===== src/rtl/intr432_pkg.sv =====
// Shared types for the 27-channel interrupt service sequencer.
package intr432_pkg;

    localparam int NCH = 9;

    typedef enum logic [1:0] {
        GRP_NONE = 2'b00,
        GRP_A    = 2'b01,
        GRP_B    = 2'b10,
        GRP_C    = 2'b11
    } grp_e;

    typedef enum logic [1:0] {
        ST_IDLE,
        ST_ASSERT,
        ST_CLEAR,
        ST_RELEASE
    } state_e;

    typedef struct packed {
        grp_e       grp;
        logic [3:0] idx;
    } vec_t;

    // One-hot mask for a channel index within a group.
    function automatic logic [NCH-1:0] chan_mask(input logic [3:0] idx);
        logic [NCH-1:0] one;
        one = {{(NCH-1){1'b0}}, 1'b1};
        return one << idx;
    endfunction

endpackage


===== src/rtl/req_latch432.sv =====
// One group's bank of request latches: pulses set bits, service clears them.
module req_latch432
    import intr432_pkg::*;
(
    input  logic           clk,
    input  logic           rst,
    input  logic [NCH-1:0] set,
    input  logic [NCH-1:0] clr,
    output logic [NCH-1:0] q
);

    // Set dominates clear, so a fresh pulse on the serviced bit is kept.
    always_ff @(posedge clk) begin
        if (rst) q <= '0;
        else     q <= (q & ~clr) | set;
    end

endmodule


===== src/rtl/intr_service_seq432.sv =====
// Service sequencer: latches requests, takes the controller's winner and
// runs the irq/ack handshake, clearing the serviced bit after each ack.
module intr_service_seq432
    import intr432_pkg::*;
#(
    parameter int ACK_TIMEOUT = 255
) (
    input  logic           clk,
    input  logic           rst,
    input  logic [NCH-1:0] set_a_i,
    input  logic [NCH-1:0] set_b_i,
    input  logic [NCH-1:0] set_c_i,
    output logic [NCH-1:0] req_a_o,
    output logic [NCH-1:0] req_b_o,
    output logic [NCH-1:0] req_c_o,
    input  logic           pa_i,
    input  logic           pb_i,
    input  logic           pc_i,
    input  logic [3:0]     chan_i,
    output logic           irq_o,
    output logic [5:0]     vec_o,
    input  logic           ack_i,
    output logic           err_o
);

    localparam int             CW       = $clog2(ACK_TIMEOUT + 1);
    localparam logic [CW-1:0]  CNT_LAST = CW'(ACK_TIMEOUT - 1);
    localparam logic [CW-1:0]  CNT_MAX  = {CW{1'b1}};
    localparam logic [3:0]     CHAN_MAX = 4'(NCH - 1);

    state_e                   state;
    vec_t                     vec_q;
    logic [CW-1:0]            cnt;
    logic                     irq_q;
    logic                     err_q;
    grp_e                     win_grp;
    logic [2:0][NCH-1:0]      set_g;
    logic [2:0][NCH-1:0]      clr_g;
    logic [2:0][NCH-1:0]      req_g;

    assign set_g = {set_c_i, set_b_i, set_a_i};

    // One latch bank per group (index 0 = A, 1 = B, 2 = C).
    for (genvar g = 0; g < 3; g++) begin : g_lat
        req_latch432 u_lat (
            .clk (clk),
            .rst (rst),
            .set (set_g[g]),
            .clr (clr_g[g]),
            .q   (req_g[g])
        );
    end

    assign req_a_o = req_g[0];
    assign req_b_o = req_g[1];
    assign req_c_o = req_g[2];

    // Group decode: A beats B beats C.
    always_comb begin
        win_grp = GRP_NONE;
        if (pa_i)      win_grp = GRP_A;
        else if (pb_i) win_grp = GRP_B;
        else if (pc_i) win_grp = GRP_C;
    end

    // Clear the serviced bit only during the single CLEAR cycle.
    always_comb begin
        clr_g = '0;
        if (state == ST_CLEAR) begin
            case (vec_q.grp)
                GRP_A:   clr_g[0] = chan_mask(vec_q.idx);
                GRP_B:   clr_g[1] = chan_mask(vec_q.idx);
                GRP_C:   clr_g[2] = chan_mask(vec_q.idx);
                default: clr_g    = '0;
            endcase
        end
    end

    // Handshake FSM with registered irq/err and a saturating ack timer.
    always_ff @(posedge clk) begin
        if (rst) begin
            state <= ST_IDLE;
            vec_q <= '0;
            cnt   <= '0;
            irq_q <= 1'b0;
            err_q <= 1'b0;
        end else begin
            err_q <= 1'b0;
            case (state)
                ST_IDLE: begin
                    if (win_grp != GRP_NONE) begin
                        if (chan_i <= CHAN_MAX) begin
                            vec_q <= {win_grp, chan_i};
                            cnt   <= '0;
                            irq_q <= 1'b1;
                            state <= ST_ASSERT;
                        end else begin
                            err_q <= 1'b1;
                        end
                    end
                end
                ST_ASSERT: begin
                    if (ack_i) begin
                        irq_q <= 1'b0;
                        state <= ST_CLEAR;
                    end else if (cnt == CNT_LAST) begin
                        // Abandon but keep the latch so re-arbitration can retry.
                        irq_q <= 1'b0;
                        err_q <= 1'b1;
                        state <= ST_IDLE;
                    end else if (cnt != CNT_MAX) begin
                        cnt <= cnt + 1'b1;
                    end
                end
                ST_CLEAR: begin
                    state <= ST_RELEASE;
                end
                ST_RELEASE: begin
                    if (!ack_i) state <= ST_IDLE;
                end
                default: state <= ST_IDLE;
            endcase
        end
    end

    assign irq_o = irq_q;
    assign vec_o = vec_q;
    assign err_o = err_q;

endmodule

===== config.mk =====
export PLATFORM = ihp-sg13g2
export DESIGN_NAME = intr_service_seq432
export DESIGN_NICKNAME = d
export VERILOG_FILES = /design/src/rtl/intr432_pkg.sv /design/src/rtl/req_latch432.sv /design/src/rtl/intr_service_seq432.sv
export SDC_FILE = /design/constraint.sdc
export NUM_CORES = 1
export LEC_CHECK = 0
export BUFFER_PORTS_ARGS = -buffer_cell sg13g2_buf_2
export CAP_MARGIN = 20
export CORE_MARGIN = 22
export CORE_UTILIZATION = 51
export DETAILED_ROUTE_END_ITERATION = 16
export PLACE_DENSITY = 0.91
export SLEW_MARGIN = 30
export SYNTH_ARGS = -nofsm -noshare
export SYNTH_HDL_FRONTEND = slang
export SYNTH_SLANG_ARGS = --single-unit

===== constraint.sdc =====
create_clock -name clk -period 1.3 [get_ports clk]
set_input_delay 0 -clock clk [delete_from_list [all_inputs] [get_ports clk]]
set_output_delay 0 -clock clk [all_outputs]
set_load 0.1 [all_outputs]

==> After elaboration in Yosys (flattened, before gate mapping) <==
Index checks and enable logic that the tools add are counted.
{ "totals": {"ff_bits": 45, "elab_cells": 72, "output_inout_bits": 35, "input_bits": 37} }
{ "op_classes": {"add_sub_neg": 1, "shift": 1, "muxes": 29, "n_eq_ne": 15, "reduce_logical": 7, "magnitude_cmp": 1, "bitwise_logic": 9} }
{ "op_table": {"columns": ["operator", "count"], "rows": [
  ["two-way mux 8 bit", 5],
  ["bitwise AND 9 bit", 3],
  ["two-way mux 27 bit", 1],
  ["two-way mux 9 bit", 3],
  ["NOT 9 bit", 3],
  ["bitwise OR 9 bit", 3],
  ["two-way mux 2 bit", 8],
  ["case mux 8 bit (2 select lines)", 1],
  ["inequality test 2 bit, second input constant", 6],
  ["left shift 1 x 4 -> 9 bit, first input constant", 1],
  ["adder 8 x 1 -> 8 bit, second input constant", 1],
  ["equality test 2 bit, second input constant", 4],
  ["equality test 8 bit, second input constant", 1],
  ["two-way mux 1 bit", 8],
  ["inequality test 8 bit, second input constant", 1],
  ["case mux 2 bit (4 select lines)", 1],
  ["AND reduction 4 bit", 2],
  ["AND reduction 6 bit", 1],
  ["equality test 2 x 1 -> 1 bit, second input constant", 2],
  ["less-or-equal comparator 4 bit, second input constant", 1],
  ["case mux 1 bit (2 select lines)", 2],
  ["nonzero test 2 bit", 2],
  ["inequality test 3 bit, second input constant", 1],
  ["AND reduction 3 bit", 1],
  ["logical NOT 2 bit", 1]
]} }

==> Longest topological paths before layout <==
Gate-level depths: netlist of the first run.
{ "logic_depth": {"ltp_word": 6, "ltp_mapped": 6, "mapped_depth_nobuf": 5} }

==> Hierarchy <==
From an unflattened synthesis of the first run, not the netlist that was laid out.
{ "unflattened": {"cells_unflattened": 273, "hier_area_um2": 4133.1} }
{ "by_module_without_submodules": {"columns": ["mod", "seq_area_each_um2", "area_per_inst_um2", "cells_each", "instances"], "rows": [
  ["intr_service_seq432", 881.8, 2151.7, 162, 1],
  ["req_latch432", 440.9, 660.4, 37, 3]
]} }

==> Worst setup path after synthesis of the first run <==
No wires, ideal clock.
{ "synth_timing": {"path_kind": "reg-to-reg", "from": "reg vec_q (netlist bit vec_o[5])", "to": "reg g_lat[1].u_lat.q[0]", "period_less_slack_ns": 1.195, "n_path_buf": 1, "arrival_time_ns": 1.071, "path_stages_with_launch": 7, "setup_time_ns": 0.124, "required_ns": 1.176, "setup_slack_ns": 0.105, "path_cell_list": "dfrbpq_1 -> nor2b_1 -> and2_1 -> buf_1 -> nand2_1 -> a21oi_1 -> nor2_1"} }
{ "synth_between": {"elab_chain_cells": 6} }
{ "synth_lines": {"columns": ["element", "line_no", "source"], "rows": [
  ["start, declared", "intr_service_seq432.sv:32", "vec_t vec_q;"],
  ["start signal, assigned", "intr_service_seq432.sv:93", "vec_q <= {win_grp, chan_i};"],
  ["equality test 2 bit", "intr_service_seq432.sv:70", "case (vec_q.grp)"],
  ["two-way mux 9 bit", "intr_service_seq432.sv:70", null],
  ["two-way mux 27 bit", "intr_service_seq432.sv:69", "if (state == ST_CLEAR) begin"],
  ["NOT 9 bit", "req_latch432.sv:15", "else q <= (q & ~clr) | set;"],
  ["bitwise AND 9 bit", "req_latch432.sv:15", null],
  ["bitwise OR 9 bit", "req_latch432.sv:15", null],
  ["end signal, assigned", "req_latch432.sv:15", null],
  ["end, declared", "req_latch432.sv:9", "output logic [NCH-1:0] q"]
]} }
No other way between the ends.
A chain may end at the register's enable or synchronous reset.

==> Final worst setup path of the first run <==
{ "layout_timing": {"from": "reg state[1]", "to": "reg g_lat[0].u_lat.q[2]"} }
{ "layout_between": {"elab_chain_cells": 5} }
{ "layout_lines": {"columns": ["element", "line_no", "source"], "rows": [
  ["start, declared", "intr_service_seq432.sv:31", "state_e state;"],
  ["start signal, assigned", "intr_service_seq432.sv:82", "state <= ST_IDLE;"],
  ["start signal, assigned", "intr_service_seq432.sv:96", "state <= ST_ASSERT;"],
  ["start signal, assigned", "intr_service_seq432.sv:105", "state <= ST_CLEAR;"],
  ["equality test 2 bit", "intr_service_seq432.sv:69", null],
  ["two-way mux 27 bit", "intr_service_seq432.sv:69", null],
  ["NOT 9 bit", "req_latch432.sv:15", null],
  ["bitwise AND 9 bit", "req_latch432.sv:15", null],
  ["bitwise OR 9 bit", "req_latch432.sv:15", null],
  ["end signal, assigned", "req_latch432.sv:15", null],
  ["end, declared", "req_latch432.sv:9", null]
]} }
No other way between the ends.

==> impl_metrics.env, run 1 <==
export IMPL_ant_nets=0
export IMPL_vias_per_cell=5.76
export IMPL_gr_total_overflow=0
export IMPL_die_h_um=130
export IMPL_tns_ns=0
export IMPL_criticalPathCategory="flop to flop"
export IMPL_ys_ff_latch=45
export IMPL_dieArea_um2=17000
export IMPL_clockBufferDepth=2
export IMPL_wl_metal2_um=5470
export IMPL_core_um2=7150
export IMPL_critPathCaptureType="flop"
export IMPL_min_path_type="primary input to flop"
export IMPL_final_max_slew_viol_count=0
export IMPL_clk_pin_slew_ns=0.05
export IMPL_synth_top_area_cell="dfrbpq_1"
export IMPL_port_buffers=71
export IMPL_fp_dieW_um=130
export IMPL_row_count=22
export IMPL_rsz0062_at_grt="false"
export IMPL_cts_tree="built"
export IMPL_track_usage=0.0846
export IMPL_antennaDiodeCount=0
export IMPL_ir_drop_mv=2.85
export IMPL_cts_max_level=3
export IMPL_initial_utilization=0.533
export IMPL_ios=72
export IMPL_cts_setup_buffers=0
export IMPL_mostFrequentLayoutCell="buf_2"
export IMPL_syn_mean_instance_area_um2=16.4
export IMPL_worst_pin_slew_ns=0.332
export IMPL_grt_pass1_wl_um=15600
export IMPL_design_area_um2=5460
export IMPL_drc_errors=0
export IMPL_cts_buffers=9
export IMPL_syn_inst=232
export IMPL_total_leakage_power_nw=146
export IMPL_hold_viol=0
export IMPL_tap_cells=0
export IMPL_dp_slack_ns=0.179
export IMPL_hpwl_um=6760
export IMPL_firstDrtPassIters=4
export IMPL_finalCritPeriodShare=0.911
export IMPL_yosys_warnings=1
export IMPL_powerDensity_nw_per_um2=579
export IMPL_cp_start_kind="flop"
export IMPL_cts_root_buf="buf_4"
export IMPL_first_iter_violations=225
export IMPL_syn_area_um2=3800
export IMPL_hold_start="pa_i"
export IMPL_mostFrequentLayoutCells="buf_2 (72), dfrbpq_1 (45), tiehi (45)"
export IMPL_status="finished, final reports clean"
export IMPL_drv_fanout=0
export IMPL_synth_cell_types=27
export IMPL_fin_skew_ns=0.00800
export IMPL_synth_top_area_share=0.579
export IMPL_grt_max_degree=9
export IMPL_r2r_start="state[1]$_SDFFE_PP0P_"
export IMPL_area_delta_synth_final_pct=43.6
export IMPL_critPathLaunch="state[1]$_SDFFE_PP0P_"
export IMPL_gp_congestion=0.568
export IMPL_max_cap_violations=0
export IMPL_num_vias=2264
export IMPL_max_freq_mhz=844
export IMPL_layout_nets=429
export IMPL_cts_sinks=45
export IMPL_place_area_um2=4770
export IMPL_slew_headroom=0.867
export IMPL_ys_seq_area_frac=0.579
export IMPL_grt_pass1_vias=2137
export IMPL_insertion_delay_ns=0.23
export IMPL_worst_slack_ns=0.115
export IMPL_routed_wl_um=10500
export IMPL_required_ns=1.40
export IMPL_layout_drive_gt1_share=0.216
export IMPL_cp_arrival_ns=1.29
export IMPL_grt_antenna_before_repair=0
export IMPL_wl_metal3_um=4000
export IMPL_period_minus_slack_ns=1.18
export IMPL_yosys_top_cells_area="dfrbpq_1 (58%), a21oi_1 (9.3%), nand2_1 (7.2%), nor2_1 (7.1%), nor3_1 (2.1%)"
export IMPL_worst_path_max_fanout=8
export IMPL_setup_viol=0
export IMPL_wl_per_cell_um=26.7
export IMPL_synth_top_flop_cell="dfrbpq_1"
export IMPL_wl_metal4_um=940
==> logic make-up after synthesis <==
family	share of synthesized area
buf+inv	0.0258
xor+xnor	0.00763
simple gates	0.258
other cells	0.00191
compound gates	0.128
flops	0.579
==> final timing paths <==
kind	cells past startpoint	slack, ns	endpoint
worst max-delay path	6	0.12	g_lat[0].u_lat.q[2]$_SDFF_PP0_
worst min register to register	2	0.30	cnt[3]$_SDFFE_PP0P_
worst min-delay path	3	0.02	vec_o[5]$_SDFFE_PP0P_
worst max register to register	6	0.12	g_lat[0].u_lat.q[2]$_SDFF_PP0_
==> power by group <==
| part | internal [W] | switching [W] |
|---|---|---|
| sequential | 0.00195 | 0.0000461 |
| combinational | 0.000173 | 0.000415 |
| clock | 0.000262 | 0.000315 |
==> metal layers <==
| layer | GRT usage | part of all wire | vias up |
|---|---|---|---|
| Metal1 | - | - | 1092 |
| Metal2 | 0.239 | 0.52 | 1025 |
| Metal3 | 0.113 | 0.38 | 139 |
| Metal4 | 0.00352 | 0.090 | 8 |
| Metal5 | 0 | 0.0083 | - |
==> cell usage after synthesis, types with 4 or more instances <==
cell,number
buf_1,7
nand2b_1,5
or3_1,4
o21ai_1,4
a21oi_1,39
dfrbpq_1,45
nor2_1,37
nor3_1,9
inv_1,7
and2_1,4
nor2b_1,6
nand2_1,38
nand3_1,4
==> flip-flops by register name, summed over array words and instances, names as in the netlist <==
name / cells
err_o: 1
irq_o: 1
cnt: 8
state: 2
vec_o: 6
g_lat.u_lat.q: 27
==> cell type report <==
type	instances	area (um^2)
flip-flops and latches	45	2200
clock inverters	3	16.3
fillers	277	1680
tie cells	45	327
clock buffers	9	131
inverters	7	38.1
repair buffers	113	1250
multi-input cells	171	1500
==> critical path, cell delays in order, from the launching register on <==
cell and delay (ns):
dfrbpq_1 0.26, nor2b_2 0.17, and2_1 0.12, buf_1 0.19
nand2_1 0.11, a21oi_1 0.12, nor2_1 0.08
==> metrics by stage <==
step                      cells  power (W)  utilization  hold WS, ns
after floorplan             276    0.00239            -       0.0945
after global placement      348    0.00251        0.668        0.159
after detailed placement    348    0.00253        0.668        0.163
after CTS                   393    0.00314        0.764       0.0116
after global routing        393    0.00326        0.765       0.0207
final                       393    0.00317        0.765       0.0231
==> what timing repair did <==
item | CTS | global route
resized for setup | 0 | 2
hold buffers | 33 | 0
endpoints found under the hold margin | 37 | 0
endpoints found under the setup margin | 0 | 6
(Power assumes the default switching activity.)
==> inputs of run 2 (changes only) <==
--- a/config.mk
+++ b/config.mk
@@ -5,10 +5,11 @@
 export SDC_FILE = /design/constraint.sdc
 export NUM_CORES = 1
 export LEC_CHECK = 0
+export ABC_AREA = 1
 export BUFFER_PORTS_ARGS = -buffer_cell sg13g2_buf_2
 export CAP_MARGIN = 20
 export CORE_MARGIN = 22
-export CORE_UTILIZATION = 51
+export CORE_UTILIZATION = 52
 export DETAILED_ROUTE_END_ITERATION = 16
 export PLACE_DENSITY = 0.91
 export SLEW_MARGIN = 30
==> run 2 against run 1 <==
Effect of this change:
- core utilization up 0.76 points
- count of clock-buffer cells in the layout unchanged
- flip-flop and latch count unchanged
- critical endpoint is now cnt[5]$_SDFFE_PP0P_
- largest cell class unchanged
- first-iteration DRC count down 44%
==> impl_metrics.env, run 2 <==
export IMPL_layout_drive_gt1_share=0.214
export IMPL_dp_slack_ns=0.211
export IMPL_clockBufferDepth=2
export IMPL_ys_ff_latch=45
export IMPL_largest_register_ffs=27
export IMPL_grt_antenna_before_repair=0
export IMPL_tap_cells=0
export IMPL_yosys_top_cells_count="dfrbpq_1 (45), inv_1 (43), a21oi_1 (38), o21ai_1 (35), nand2_1 (32)"
export IMPL_cts_resized_gates=0
export IMPL_fillers=284
export IMPL_hold_start="pa_i"
export IMPL_cts_setup_buffers=0
export IMPL_routed_wl_um=10400
export IMPL_min_delay_path_depth=4
export IMPL_r2r_cells=8
export IMPL_critPathCaptureType="flop"
export IMPL_ir_drop_mv=4.65
export IMPL_antennaDiodeCount=0
export IMPL_dieArea_um2=17300
export IMPL_initial_utilization=0.549
export IMPL_hold_end="vec_o[5]$_SDFFE_PP0P_"
export IMPL_max_cap_violations=0
export IMPL_swShare=0.257
export IMPL_fin_skew_ns=0.00538
export IMPL_layout_nets=461
export IMPL_seqPwrFrac=0.620
export IMPL_hpwl_um=7510
export IMPL_synthXorXnorAreaFrac=0
export IMPL_synth_simple_area_share=0.190
export IMPL_criticalPathCategory="flop to flop"
export IMPL_cts_sinks=45
export IMPL_period_minus_slack_ns=1.13
export IMPL_ios=72
export IMPL_ys_seq_area_frac=0.553
export IMPL_synth_comb_area_leader="simple AND/OR/NAND/NOR gates"
export IMPL_setup_viol=0
export IMPL_firstDrtPassIters=4
export IMPL_clockPowerShare=0.184
export IMPL_synth_top_area_share=0.553
export IMPL_drv_fanout=0
export IMPL_insertion_delay_ns=0.23
export IMPL_num_vias=2281
export IMPL_timing_rr_end="cnt[5]$_SDFFE_PP0P_"
export IMPL_first_iter_violations=127
export IMPL_total_leakage_power_nw=149
export IMPL_mostFrequentLayoutCells="buf_2 (71), inv_1 (46), dfrbpq_1 (45), tiehi (45), a21oi_1 (38)"
export IMPL_gr_total_overflow=0
export IMPL_required_ns=1.40
export IMPL_ant_nets=0
export IMPL_cp_start_kind="flop"
export IMPL_cts_buffers=9
export IMPL_rsz0062_at_grt="false"
export IMPL_cts_root_buf="buf_4"
export IMPL_design_area_um2=5610
export IMPL_syn_area_um2=3990
export IMPL_core_um2=7260
export IMPL_fp_dieW_um=132
export IMPL_wl_metal4_um=462
export IMPL_wl_metal3_um=4070
export IMPL_hold_viol=0
export IMPL_syn_mean_instance_area_um2=15.1
export IMPL_min_path_type="primary input to flop"
export IMPL_worst_slack_ns=0.172
export IMPL_grt_max_degree=9
export IMPL_wl_per_cell_um=24.4
export IMPL_finalCritPeriodShare=0.867
export IMPL_synth_compound_area_frac=0.166
export IMPL_status="finished, final reports clean"
export IMPL_p_comb_frac=0.196
export IMPL_grt_pass1_wl_um=16100
export IMPL_cp_arrival_ns=1.23
export IMPL_yosys_warnings=1
export IMPL_gp_congestion=0.562
export IMPL_wl_metal2_um=5820
export IMPL_port_buffers=71
export IMPL_track_usage=0.0843
export IMPL_grt_pass1_vias=2337
export IMPL_max_freq_mhz=887
export IMPL_slew_headroom=0.900
export IMPL_regMostFlops="g_lat.u_lat.q"
export IMPL_mostFrequentLayoutCell="buf_2"
export IMPL_cts_tree="built"
export IMPL_yosysMostFrequentCell="dfrbpq_1"
export IMPL_final_max_slew_viol_count=0
export IMPL_synth_area_mux_share=0.00455
export IMPL_tns_ns=0
export IMPL_p_switching_w=0.000827
export IMPL_synth_top_area_cell="dfrbpq_1"
export IMPL_place_area_um2=4940
export IMPL_dp_cells=381
export IMPL_vias_per_cell=5.37
export IMPL_r2r_start="state[1]$_SDFFE_PP0P_"
export IMPL_clk_pin_slew_ns=0.05
export IMPL_stdcell_count=425
export IMPL_worst_path_max_fanout=8
export IMPL_area_delta_synth_final_pct=40.7
export IMPL_synth_top_flop_cell="dfrbpq_1"
export IMPL_drc_errors=0
export IMPL_intPower_w=0.00239
export IMPL_cts_max_level=3
export IMPL_powerDensity_nw_per_um2=574
export IMPL_syn_inst=264
export IMPL_synth_cell_types=21
export IMPL_reg2reg_slack_ns=0.17
export IMPL_row_count=22
export IMPL_die_h_um=132
export IMPL_yosys_top_cells_area="dfrbpq_1 (55%), a21oi_1 (8.6%), o21ai_1 (8.0%), inv_1 (5.9%), nand2_1 (5.8%)"
export IMPL_worst_pin_slew_ns=0.251
-- run 2: kinds of logic after synthesis --
| family | count (synthesis) |
|---|---|
| buf+inv | 54 |
| compound gates | 73 |
| simple gates | 90 |
| flops | 45 |
| mux | 1 |
| other cells | 1 |
-- run 2: worst max-delay path, cell delays in order (launching register included) --
cell	delay, ns
dfrbpq_1	0.23
inv_2	0.07
nand2_1	0.07
a21oi_1	0.12
nand2_2	0.12
buf_1	0.15
nand2_2	0.10
nand2_1	0.07
a21oi_1	0.08
-- run 2: power groups by stage --
| stage | clock, W | combinational [W] | sequential (W) |
|---|---|---|---|
| finish | 0.000592 | 0.000631 | 0.00200 |
| global route | 0.000638 | 0.000668 | 0.00201 |
| CTS | 0.000578 | 0.000620 | 0.00200 |
| detailed placement | 0 | 0.000560 | 0.00202 |
| global placement | 0 | 0.000548 | 0.00202 |
| floorplan | 0 | 0.000157 | 0.00228 |
-- run 2: worst max path at each step --
stage | depth (start not counted) | from | endpoint
2_1_floorplan | 5 | vec_o[2]$_SDFFE_PP0P_ | g_lat[2].u_lat.q[5]$_SDFF_PP0_
3_3_place_gp | 8 | state[0]$_SDFFE_PP0P_ | cnt[7]$_SDFFE_PP0P_
3_5_place_dp | 8 | state[1]$_SDFFE_PP0P_ | cnt[3]$_SDFFE_PP0P_
4_1_cts | 8 | state[1]$_SDFFE_PP0P_ | cnt[5]$_SDFFE_PP0P_
5_1_grt | 8 | state[1]$_SDFFE_PP0P_ | cnt[7]$_SDFFE_PP0P_
6_report | 8 | state[1]$_SDFFE_PP0P_ | cnt[5]$_SDFFE_PP0P_
-- run 2: layout make-up --
class	instances	area (um^2)	share of cell area
inverter	45	249	0.0443
sequential	45	2200	0.393
tie	45	327	0.0582
clock buffer	9	131	0.0233
multi-input combinational	164	1440	0.256
timing repair buffer	114	1250	0.222
clock inverter	3	16.3	0.00291
-- run 2: repair_timing --
item                       CTS  global route
setup endpoints to repair    0             0
hold endpoints to repair    31             0
hold buffers                32             0
-- run 2: through the flow --
stage,hold WS [ns],utilization,power [W]
after floorplan,0.0994,-,0.00244
after global routing,0.0222,0.772,0.00331
final,0.00951,0.772,0.00322
after CTS,0.0110,0.772,0.00320
after global placement,0.171,0.680,0.00256
after detailed placement,0.177,0.680,0.00258
-- run 2: per-layer routing --
metal	share of wire	vias to the layer above	global-route usage
Metal1	-	1171	-
Metal2	0.56	1036	0.232
Metal3	0.39	74	0.116
Metal4	0.045	0	0.00376
Metal5	0	-	0
==> inputs of run 3 (changes only) <==
--- a/config.mk
+++ b/config.mk
@@ -9,9 +9,10 @@
 export BUFFER_PORTS_ARGS = -buffer_cell sg13g2_buf_2
 export CAP_MARGIN = 20
 export CORE_MARGIN = 22
-export CORE_UTILIZATION = 52
+export CORE_UTILIZATION = 53
+export CTS_BUF_LIST = sg13g2_buf_2 sg13g2_buf_4 sg13g2_buf_8
 export DETAILED_ROUTE_END_ITERATION = 16
-export PLACE_DENSITY = 0.91
+export PLACE_DENSITY = 0.93
 export SLEW_MARGIN = 30
 export SYNTH_ARGS = -nofsm -noshare
 export SYNTH_HDL_FRONTEND = slang
==> constraint.sdc (replaced) <==
create_clock -name clk -period 1.2 [get_ports clk]
set_input_delay 0 -clock clk [delete_from_list [all_inputs] [get_ports clk]]
set_output_delay 0 -clock clk [all_outputs]
set_load 0.1 [all_outputs]
==> run 3 against run 2 <==
Effect of this change:
- sequential share of layout area is 0.063 points lower
- fmax up 2.3%
- worst hold slack improved by 0.0090 ns
- combinational power up 8.9%
- core utilization grew 0.98 points
- count of clock-buffer cells in the layout did not move
- clock power rose by 6.1%
- highest routed layer unchanged
- global-route usage grew 0.13 points
- total power is 8.1% higher
- cell count up 0.24%
- final area is 0.16% higher
==> impl_metrics.env, run 3 (synthesized netlist as in run 2, its figures left out) <==
export IMPL_status="finished, final reports clean"
export IMPL_tap_cells=0
export IMPL_max_cap_violations=0
export IMPL_grt_pass1_wl_um=16100
export IMPL_seqPwrFrac=0.623
export IMPL_cp_start_kind="flop"
export IMPL_worst_pin_slew_ns=0.242
export IMPL_min_path_type="primary input to flop"
export IMPL_ios=72
export IMPL_p_comb_frac=0.197
export IMPL_grt_antenna_before_repair=0
export IMPL_cts_buffers=9
export IMPL_finalCritPeriodShare=0.919
export IMPL_hold_viol=0
export IMPL_routed_wl_um=10600
export IMPL_insertion_delay_ns=0.23
export IMPL_fin_skew_ns=0.0118
export IMPL_intPower_w=0.00260
export IMPL_largest_register_ffs=27
export IMPL_die_h_um=131
export IMPL_ant_nets=0
export IMPL_layout_nets=462
export IMPL_finalPower_w=0.00348
export IMPL_hpwl_um=7450
export IMPL_p_switching_w=0.000887
export IMPL_core_um2=7190
export IMPL_cts_root_buf="buf_4"
export IMPL_final_max_slew_viol_count=0
export IMPL_dieArea_um2=17100
export IMPL_grt_max_degree=9
export IMPL_row_count=22
export IMPL_initial_utilization=0.555
export IMPL_powerDensity_nw_per_um2=620
export IMPL_cts_sinks=45
export IMPL_tns_ns=0
export IMPL_multi_input_area_um2=1440
export IMPL_cts_setup_buffers=0
export IMPL_cts_max_level=3
export IMPL_vias_per_cell=5.46
export IMPL_first_iter_violations=156
export IMPL_total_leakage_power_nw=140
export IMPL_mostFrequentLayoutCells="buf_2 (72), inv_1 (46), dfrbpq_1 (45), tiehi (45), a21oi_1 (38)"
export IMPL_worst_path_max_fanout=8
export IMPL_clockPowerShare=0.180
export IMPL_dp_cells=382
export IMPL_num_vias=2328
export IMPL_drc_errors=0
export IMPL_period_minus_slack_ns=1.10
export IMPL_antennaDiodeCount=0
export IMPL_wl_per_cell_um=24.8
export IMPL_design_area_um2=5620
export IMPL_drv_fanout=0
export IMPL_cp_arrival_ns=1.20
export IMPL_critPathCaptureType="flop"
export IMPL_register_area_um2=2200
export IMPL_layout_drive_gt1_share=0.216
export IMPL_track_usage=0.0856
export IMPL_place_area_um2=4950
export IMPL_area_delta_synth_final_pct=40.9
export IMPL_cts_tree="built"
export IMPL_grt_pass1_vias=2363
export IMPL_ir_drop_mv=12.5
export IMPL_stdcell_count=426
export IMPL_rsz0062_at_grt="false"
export IMPL_swShare=0.255
export IMPL_setup_viol=0
export IMPL_port_buffers=71
export IMPL_fp_dieW_um=131
export IMPL_clockBufferDepth=2
export IMPL_firstDrtPassIters=4
export IMPL_regMostFlops="g_lat.u_lat.q"
export IMPL_clk_pin_slew_ns=0.05
export IMPL_required_ns=1.30
export IMPL_slew_headroom=0.903
export IMPL_holdWs_ns=0.0185
export IMPL_max_freq_mhz=907
export IMPL_fillers=284
export IMPL_mostFrequentLayoutCell="buf_2"
export IMPL_gp_congestion=0.555
export IMPL_gr_total_overflow=0
export IMPL_criticalPathCategory="flop to flop"
[run 3: worst paths after layout]
check                                           start                             end  slack (ns)  depth (start not counted)
worst max-delay path            state[1]$_SDFFE_PP0P_  g_lat[1].u_lat.q[5]$_SDFF_PP0_         0.1                          4
worst max register to register  state[1]$_SDFFE_PP0P_  g_lat[1].u_lat.q[5]$_SDFF_PP0_         0.1                          4
worst min-delay path                             pa_i           vec_o[5]$_SDFFE_PP0P_        0.02                          4
worst min register to register    cnt[7]$_SDFFE_PP0P_             cnt[7]$_SDFFE_PP0P_        0.30                          2
[run 3: metal layers]
metal	wire length [um]	vias to the layer above	GRT usage
Metal1	-	1163	-
Metal2	5820	1084	0.230
Metal3	4160	81	0.118
Metal4	580	0	0.00944
Metal5	0	-	0
[run 3: final cells by class]
| cell class | instances | area share |
|---|---|---|
| repair buffers | 115 | 0.223 |
| clock buffers | 9 | 0.0232 |
| clock inverters | 3 | 0.00291 |
| inverters | 45 | 0.0442 |
| multi-input cells | 164 | 0.256 |
| tie cells | 45 | 0.0581 |
| flip-flops and latches | 45 | 0.392 |
[run 3: power by group through the flow]
stage	clock network (W)	logic [W]	registers, W
after floorplan	0	0.000170	0.00247
after global placement	0	0.000595	0.00218
after detailed placement	0	0.000608	0.00219
after CTS	0.000619	0.000674	0.00216
after global routing	0.000690	0.000727	0.00217
final	0.000628	0.000687	0.00217
[run 3: metrics by stage]
stage	worst slack, ns	util
finish	0.0975	0.782
CTS	0.150	0.782
detailed placement	0.167	0.689
global route	0.0322	0.782
floorplan	0.0434	-
global placement	0.240	0.689
[run 3: repair_timing]
item | 4_1_cts | 5_1_grt
hold endpoints to repair | 31 | 0
gates resized for setup | 0 | 0
hold buffers | 32 | 0
[run 3: worst max-delay path, stage by stage, from the launching register on]
cell	delay (ns)
dfrbpq_1	0.25
nand4_1	0.27
buf_1	0.22
o21ai_1	0.13
a21oi_1	0.11
